**config.mk**
```make
export PLATFORM = asap7
export DESIGN_NAME = zigzag_block_sequencer_flat
export DESIGN_NICKNAME = d
export VERILOG_FILES = /design/src/rtl/zigzag_block_sequencer_if.sv /design/src/rtl/zigzag_block_sequencer.sv /design/src/flat_wrapper.sv
export SDC_FILE = /design/constraint.sdc
export NUM_CORES = 2
export LEC_CHECK = 0
export ABC_AREA = 0
export BUFFER_PORTS_ARGS = -buffer_cell BUFx4_ASAP7_75t_R
export CELL_PAD_IN_SITES_DETAIL_PLACEMENT = 0
export CELL_PAD_IN_SITES_GLOBAL_PLACEMENT = 1
export CORE_ASPECT_RATIO = 0.75
export CORE_MARGIN = 2.5
export CORE_UTILIZATION = 50
export CORNER = BC
export CTS_CLUSTER_DIAMETER = 15
export DETAILED_ROUTE_END_ITERATION = 10
export PLACE_DENSITY_LB_ADDON = 0.1
export SKIP_LAST_GASP = 1
export SYNTH_ARGS = -nofsm -noshare
export SYNTH_HDL_FRONTEND = slang
export SYNTH_SLANG_ARGS = --single-unit
```
**constraint.sdc**
```tcl
# times in ps, capacitances in fF
create_clock -name clock -period 400 [get_ports clock]
set_clock_uncertainty 5 [all_clocks]
set_input_delay 0 -clock clock [delete_from_list [all_inputs] [get_ports clock]]
set_output_delay 0 -clock clock [all_outputs]
set_load 1 [all_outputs]
```
**src/rtl/zigzag_block_sequencer_if.sv**
```systemverilog
// Handshake and data bundle between the zigzag block sequencer and its
// neighbours: block requests, zigzag buffer load/data, and the coefficient stream.
interface zigzag_block_sequencer_if #(
  parameter int unsigned DATA_WIDTH = 10,
  parameter int unsigned NUM_COEF   = 64
);
  localparam int unsigned IW = $clog2(NUM_COEF);

  logic                           blk_start_valid;
  logic                           blk_start_ready;
  logic                           buf_input_enable;
  logic [NUM_COEF*DATA_WIDTH-1:0] zz_pix_in;
  logic                           coef_valid;
  logic                           coef_ready;
  logic [DATA_WIDTH-1:0]          coef_data;
  logic [IW-1:0]                  coef_index;
  logic                           coef_last;
  logic                           busy;
  logic                           blk_done;

  modport slave (
    input  blk_start_valid, zz_pix_in, coef_ready,
    output blk_start_ready, buf_input_enable, coef_valid, coef_data,
           coef_index, coef_last, busy, blk_done
  );

  modport master (
    output blk_start_valid, zz_pix_in, coef_ready,
    input  blk_start_ready, buf_input_enable, coef_valid, coef_data,
           coef_index, coef_last, busy, blk_done
  );
endinterface

```
**src/rtl/zigzag_block_sequencer.sv**
```systemverilog
// Loads one 8x8 block into the zigzag buffer, waits out fill/reorder latency,
// snapshots the zigzag vector and streams it as NUM_COEF valid/ready beats.
module zigzag_block_sequencer #(
  parameter int unsigned DATA_WIDTH  = 10,
  parameter int unsigned NUM_COEF    = 64,
  parameter int unsigned LOAD_CYCLES = 11,
  parameter int unsigned ZZ_LATENCY  = 2
) (
  input  logic                    clock,
  input  logic                    reset_n,
  zigzag_block_sequencer_if.slave bus
);
  localparam int unsigned IW     = $clog2(NUM_COEF);
  localparam int unsigned SETTLE = LOAD_CYCLES + ZZ_LATENCY;
  localparam int unsigned CW     = $clog2(SETTLE + 1);

  typedef enum logic [1:0] {L_IDLE, L_RUN, L_HOLD} load_state_e;
  typedef enum logic       {D_IDLE, D_OUT}          drain_state_e;

  load_state_e                         load_q, load_d;
  drain_state_e                        drain_q, drain_d;
  logic [CW-1:0]                       settle_q, settle_d;
  logic [NUM_COEF-1:0][DATA_WIDTH-1:0] snap_q, snap_d;
  logic [IW-1:0]                       idx_q, idx_d;
  logic                                strobe_q, strobe_d;
  logic                                done_q, done_d;

  logic start_fire;
  logic beat_fire;
  logic last_fire;
  logic capture;

  always_ff @(posedge clock or negedge reset_n) begin
    if (!reset_n) begin
      load_q   <= L_IDLE;
      drain_q  <= D_IDLE;
      settle_q <= '0;
      snap_q   <= '0;
      idx_q    <= '0;
      strobe_q <= 1'b0;
      done_q   <= 1'b0;
    end else begin
      load_q   <= load_d;
      drain_q  <= drain_d;
      settle_q <= settle_d;
      snap_q   <= snap_d;
      idx_q    <= idx_d;
      strobe_q <= strobe_d;
      done_q   <= done_d;
    end
  end

  always_comb begin
    load_d   = load_q;
    drain_d  = drain_q;
    settle_d = settle_q;
    snap_d   = snap_q;
    idx_d    = idx_q;

    start_fire = (load_q == L_IDLE) && bus.blk_start_valid;
    beat_fire  = (drain_q == D_OUT) && bus.coef_ready;
    last_fire  = beat_fire && (idx_q == IW'(NUM_COEF - 1));
    // A held block may take over in the same edge that retires index 63.
    capture    = (load_q == L_HOLD) && ((drain_q == D_IDLE) || last_fire);

    strobe_d = start_fire;
    done_d   = last_fire;

    case (load_q)
      L_IDLE: begin
        if (start_fire) begin
          load_d   = L_RUN;
          settle_d = '0;
        end
      end
      L_RUN: begin
        if (settle_q == CW'(SETTLE - 1)) begin
          load_d = L_HOLD;
        end else begin
          settle_d = settle_q + 1'b1;
        end
      end
      L_HOLD: begin
        if (capture) begin
          load_d = L_IDLE;
        end
      end
      default: load_d = L_IDLE;
    endcase

    if (capture) begin
      snap_d  = bus.zz_pix_in;
      idx_d   = '0;
      drain_d = D_OUT;
    end else if (last_fire) begin
      drain_d = D_IDLE;
    end else if (beat_fire) begin
      idx_d = idx_q + 1'b1;
    end
  end

  // Coefficient k sits at the top of the vector, i.e. packed element NUM_COEF-1-k.
  always_comb begin
    bus.blk_start_ready  = (load_q == L_IDLE);
    bus.buf_input_enable = strobe_q;
    bus.coef_valid       = (drain_q == D_OUT);
    bus.coef_index       = idx_q;
    bus.coef_data        = snap_q[IW'(NUM_COEF - 1) - idx_q];
    bus.coef_last        = (drain_q == D_OUT) && (idx_q == IW'(NUM_COEF - 1));
    bus.busy             = (load_q != L_IDLE) || (drain_q != D_IDLE) || strobe_q;
    bus.blk_done         = done_q;
  end
endmodule
```
**src/flat_wrapper.sv**
```systemverilog
// flat-port wrapper written by rule: the top's interface ports become plain ports
module zigzag_block_sequencer_flat 
#(
  parameter int unsigned DATA_WIDTH  = 10,
  parameter int unsigned NUM_COEF    = 64,
  parameter int unsigned LOAD_CYCLES = 11,
  parameter int unsigned ZZ_LATENCY  = 2
)
  (clock, reset_n, bus_blk_start_valid, bus_zz_pix_in, bus_coef_ready, bus_blk_start_ready, bus_buf_input_enable, bus_coef_valid, bus_coef_data, bus_coef_index, bus_coef_last, bus_busy, bus_blk_done);
  zigzag_block_sequencer_if #(.DATA_WIDTH(DATA_WIDTH), .NUM_COEF(NUM_COEF)) bus_i ();
  input  logic clock;
  input  logic reset_n;
  input wire logic [$bits(bus_i.blk_start_valid)-1:0] bus_blk_start_valid;
  input wire logic [$bits(bus_i.zz_pix_in)-1:0] bus_zz_pix_in;
  input wire logic [$bits(bus_i.coef_ready)-1:0] bus_coef_ready;
  output wire logic [$bits(bus_i.blk_start_ready)-1:0] bus_blk_start_ready;
  output wire logic [$bits(bus_i.buf_input_enable)-1:0] bus_buf_input_enable;
  output wire logic [$bits(bus_i.coef_valid)-1:0] bus_coef_valid;
  output wire logic [$bits(bus_i.coef_data)-1:0] bus_coef_data;
  output wire logic [$bits(bus_i.coef_index)-1:0] bus_coef_index;
  output wire logic [$bits(bus_i.coef_last)-1:0] bus_coef_last;
  output wire logic [$bits(bus_i.busy)-1:0] bus_busy;
  output wire logic [$bits(bus_i.blk_done)-1:0] bus_blk_done;
  assign bus_i.blk_start_valid = bus_blk_start_valid;
  assign bus_i.zz_pix_in = bus_zz_pix_in;
  assign bus_i.coef_ready = bus_coef_ready;
  assign bus_blk_start_ready = bus_i.blk_start_ready;
  assign bus_buf_input_enable = bus_i.buf_input_enable;
  assign bus_coef_valid = bus_i.coef_valid;
  assign bus_coef_data = bus_i.coef_data;
  assign bus_coef_index = bus_i.coef_index;
  assign bus_coef_last = bus_i.coef_last;
  assign bus_busy = bus_i.busy;
  assign bus_blk_done = bus_i.blk_done;
  zigzag_block_sequencer #(.DATA_WIDTH(DATA_WIDTH), .NUM_COEF(NUM_COEF), .LOAD_CYCLES(LOAD_CYCLES), .ZZ_LATENCY(ZZ_LATENCY)) u_core (.clock(clock), .reset_n(reset_n), .bus(bus_i));
endmodule
```
### Word level (Yosys, flattened, before mapping)

Cells that the tools add are included.

* register bits: 655
* bits of input ports: 644

* $add $sub $neg: 3
* magnitude comparators: 1
* equal/unequal tests: 9
* multiplexer cells: 14
* bitwise gates (word level): 1
* reduce and logical (&&, ||, !) cells: 16

Operator list (number)
* binary-select mux 10 bit (select 6 bit): 1
* 2-to-1 mux 6 bit: 3
* 2-to-1 mux 10 bit: 1
* 2-to-1 mux 4 bit: 2
* one-hot mux 4 bit (2 select lines): 1
* nonzero test 2 bit: 4
* < comparator 6 x 7 -> 1 bit (second input constant): 1
* adder 6 x 1 -> 6 bit (second input constant): 1
* equality test 6 bit (second input constant): 1
* 2-to-1 mux 2 bit: 3
* inequality test 2 x 1 -> 1 bit (second input constant): 3
* one-hot mux 2 bit (3 select lines): 1
* AND reduction 3 bit: 2
* subtractor 6 bit (first input constant): 1
* logical AND 1 bit: 5
* adder 4 x 1 -> 4 bit (second input constant): 1
* equality test 4 bit (second input constant): 1
* inequality test 2 bit (second input constant): 2
* logical OR 1 bit: 3
* equality test 2 x 1 -> 1 bit (second input constant): 1
* equality test 2 bit (second input constant): 1
* logical NOT 2 bit: 1
* 2-to-1 mux 1 bit: 2
* AND reduction 2 bit: 1
* NOT 1 bit: 1

### Longest topological paths before layout

* word-level depth: 6
* mapped depth: 11

### Worst setup path before layout

OpenSTA, ideal clock, no wires.

* path kind: flip-flop to flip-flop
* start point: register u_core.idx_q[3] (netlist: u_core.bus.coef_index[3])
* end point: register u_core.snap_q[100] (netlist bit)
* arrival time: 231.2 ps
* path slack: 149.1 ps
* stages on the path, launching flop included: 11
* cells stage by stage: DFFASRHQNx1 > NOR2x1 > AND4x1 > AO21x1 > BUFx3 > AND2x4 > BUFx12f > BUFx12f > BUFx12f > BUFx4f > AO21x2

* longest elaborated chain between the ends: 4

Ends and longest elaborated chain
* start, declared: line zigzag_block_sequencer.sv:24 `logic [IW-1:0] idx_q, idx_d;`
* start signal, assigned: line zigzag_block_sequencer.sv:47 `idx_q <= idx_d;`
* equality test 6 bit: line zigzag_block_sequencer.sv:62 `last_fire = beat_fire && (idx_q == IW'(NUM_COEF - 1));`
* logical AND 1 bit: line zigzag_block_sequencer.sv:62
* logical OR 1 bit: line zigzag_block_sequencer.sv:64 `capture = (load_q == L_HOLD) && ((drain_q == D_IDLE) || last_fire);`
* logical AND 1 bit: line zigzag_block_sequencer.sv:64
* end signal, assigned: line zigzag_block_sequencer.sv:46 `snap_q <= snap_d;`
* end, declared: line zigzag_block_sequencer.sv:23 `logic [NUM_COEF-1:0][DATA_WIDTH-1:0] snap_q, snap_d;`

No other way between the ends.
A chain may end at the register's enable or synchronous reset.

### Final worst setup path

* start point: register u_core.idx_q[1] (netlist: u_core.bus.coef_index[1])
* end point: register u_core.snap_q[424] (netlist bit)

The elaborated chain is that of the path after synthesis.

==> summary.txt <==
Detailed routing
  • M3 WL: 9080 um
  • DRT M2 WL: 5128 um
  • Vias: 48422
  • DRT antenna net count: 0
  • Drt first pass iters: 5
  • Drt total wl: 18090 um
  • Via density: 7.044
  • Wire length per cell: 2.632 um
  • M4 Wirelength: 2501 um
  • Drt drc: 0
  • DR iter-0 viols: 1496

Die
  • DIE HEIGHT: 32.08 um
  • Die span in x: 41.11 um
  • Io pins: 666
  • Core Area: 964.2 um2
  • Initial core utilization: 50.72%
  • Die Area: 1319 um2
  • Num rows: 99

CTS
  • CTS tree: built
  • Worst skew pair latency: 76 ps
  • H-Tree Depth: 2
  • Root Buffer: BUFx8
  • Sinks on Clock Net: 655
  • CTS Buf Count: 35
  • Clk slew on worst S/H paths: 14 ps
  • Max Root-Sink Buffers: 3

Cells and area
  • Fin nets: 7246
  • Most frequent cells in the layout: 2106 x BUFx2, 740 x AO21x1, 666 x BUFx4
  • Antenna Cells: 0
  • Final core occ: 77.43%
  • Commonest non-fill, non-tap cell in the layout: BUFx2
  • Share of post-route cells with drive strength above 1: 50.14%
  • Layout area overhead: 52.67%
  • Non-Filler Instances: 6874

Power and ir drop
  • Sequential power share: 34.1%
  • Gate power share: 52.2%
  • Max VDD drop: 7.134 mV
  • Static Leak: 0.4341 uW
  • Switch share: 35.67%
  • Clock power share: 13.7%
  • Net Switching: 4893 uW
  • Pwr dens: 18380 nW/um2
  • Internal power: 8825 uW

Setup path
  • Setup crit start kind: flip-flop
  • CP required: 452 ps
  • Endpoint type of the worst setup path: flip-flop
  • Worst path buffer plus inverter count: 5
  • Top delay family on crit path: buffers and inverters
  • CP Class: reg -> reg
  • Crit path cell chain: INVx1 -> BUFx6f -> AND4x1 -> AO21x2 -> BUFx6f -> AND3x1 -> BUFx2 -> AO21x1 -> BUFx2
  • Critical path's slowest cell: DFFASRHQNx1
  • Worst path max stage delay: 49 ps
  • WP data arrival: 471 ps
  • Critical R2R Launch: u_core.bus.coef_index[1]$_DFFE_PN0P_
  • Critical-path maximum fanout: 103
  • Crit path launch: u_core.bus.coef_index[1]$_DFFE_PN0P_

Flow run
  • Max-cap violations: 0

Placement
  • IO Port Bufs: 665
  • GPL Wtd Cong: 0.5838
  • Placed cell count: 4693
  • Pre-CTS setup slack: 65.62 ps
  • Final HPWL DP: 11560 um

Logic synthesis
  • YS warnings: 1
  • Post-synthesis sequential area ratio: 50.77%
  • Post-synth cell types: 42
  • Cells after synthesis: 3337
  • Syn_area_per_cell: 0.1465 um2
  • Netlist Area Pre-Place: 489.0 um2
  • #FFs+latches synth: 655

STA
  • Final hold vios: 623
  • Hold slack final: -45.70 ps
  • Worst-Margin Slew: 404.8 ps
  • Rel. slew slack: -26.49%
  • Max-slew violations: 95
  • # setup viols final: 48
  • Fin crit share: 104.8%
  • Max Freq: 2385 MHz
  • Fin crit period: 419.4 ps
  • Worst setup margin: -19.36 ps

Worst hold path
  • Hold Path Class: in -> reg
  • Launch point of the worst hold path: bus_zz_pix_in[267]

Outcome
  • Failing checks: negative hold slack, max-slew violations, negative setup slack
  • Outcome: finished, violations left

GRT
  • Overall Global Routing Usage: 14.53%
  • Largest net degree at the start of global routing: 138
  • First-pass GRT wire length: 23630 um
  • Grt ovf: 0
  • Vias in the first global route: 37996
==> synth_stat cells (all sizes together) <==
library cell / n / area share, %
OA33: 3 / 0.089
NAND3: 2 / 0.066
BUF: 279 / 5.3
NOR2: 461 / 8.3
OAI21: 13 / 0.31
OR5: 15 / 0.36
TIEHI: 1 / 0.0089
AO31: 7 / 0.33
AO22: 13 / 0.35
AO33: 1 / 0.030
OR2: 8 / 0.14
AND2: 121 / 2.2
AND4: 8 / 0.17
XNOR2: 2 / 0.066
INV: 212 / 1.9
OA22: 3 / 0.089
AOI22: 11 / 0.33
OA211: 156 / 3.7
NAND2: 194 / 3.5
DFFASRHQN: 655 / 51
AND3: 221 / 4.0
OA222: 8 / 0.29
OAI22: 19 / 0.57
AOI211: 3 / 0.11
OR3: 52 / 0.93
AO222: 6 / 0.21
AOI21: 3 / 0.072
AOI221: 2 / 0.083
OA21: 56 / 1.2
AO32: 3 / 0.072
OR4: 13 / 0.27
AO21: 769 / 14
AO221: 17 / 0.51
==> layout make-up <==
cell class              instances  area [um2]
multi-input cells            2191       206.3
tie cells                     655       28.65
fillers                      4616       217.6
clock inverters                 6      0.4957
clock buffers                  55       14.03
flip-flops and latches        655       248.3
inverters                     212       9.346
well taps                     248       7.232
repair buffers               2852       232.2
==> sequential cells by signal, indices dropped and copies added, names as in the netlist <==
register / count
u_core.snap_q: 640
u_core.bus.coef_valid: 1
u_core.bus.blk_done: 1
u_core.bus.buf_input_enable: 1
u_core.load_q: 2
u_core.bus.coef_index: 6
u_core.settle_q: 4
==> worst reg2reg max path: stages, from the launching register on <==
cell	delay, ps
DFFASRHQNx1	49
INVx1	17
BUFx6f	27
AND4x1	37
AO21x2	30
BUFx6f	24
AND3x1	173
BUFx2	16
AO21x1	11
BUFx2	14
==> metal layers <==
metal	track usage (%)	vias to the layer above	share of wire (%)
M3	29.12	4571	50
M1	-	17182	-
M2	29.36	25898	28
M7	0	-	0
M6	0	0	0.033
M5	8.283	10	7.6
M4	4.897	761	14
==> what timing repair did <==
action / 4_1_cts / 5_1_grt
gates cloned: 0 / 4
setup buffers: 3 / 12
hold endpoints to repair: 1023 / 649
pin swaps: 0 / 7
setup endpoints to repair: 4 / 25
hold buffers: 954 / 1147
==> power groups by stage <==
stage                     clock network (uW)  registers (uW)  logic, uW
after floorplan                            0            4600       4510
after global placement                     0            4720       5520
after detailed placement                   0            4720       5550
after CTS                               1870            4660       6250
after global routing                    1930            4720       7360
final                                   1880            4680       7160
==> worst paths after layout <==
path,to,slack (ps),cells past startpoint
max,u_core.snap_q[424]$_DFFE_PN0P_,-19,9
min,u_core.snap_q[267]$_DFFE_PN0P_,-46,3
max reg2reg,u_core.snap_q[424]$_DFFE_PN0P_,-19,9
min reg2reg,u_core.snap_q[267]$_DFFE_PN0P_,43,2
max in group asynchronous,u_core.snap_q[202]$_DFFE_PN0P_,200,8
min in group asynchronous,u_core.snap_q[463]$_DFFE_PN0P_,9,6
==> kinds of logic after synthesis <==
| logic type | share of synthesized area [%] |
|---|---|
| other | 0.008944 |
| xor gates and xnor gates | 0.06559 |
| AOI/OAI and AO/OA | 22.17 |
| buffers and inverters | 7.179 |
| and+or+nand+nor | 19.81 |
| DFF | 50.77 |
==> through the flow <==
| stage | setup TNS [ps] | hold WS, ps | area, um2 | power [uW] |
|---|---|---|---|---|
| finish | -486.8 | -45.70 | 746.6 | 13720 |
| global route | -313.8 | -51.56 | 746.6 | 14010 |
| CTS | 0 | -66.06 | 660.7 | 12780 |
| detailed placement | 0 | -0.1901 | 576.0 | 10270 |
| global placement | 0 | 2.050 | 576.0 | 10240 |
| floorplan | 0 | -21.90 | 517.6 | 9109 |
No activity file was read; power rests on OpenSTA's default activity.
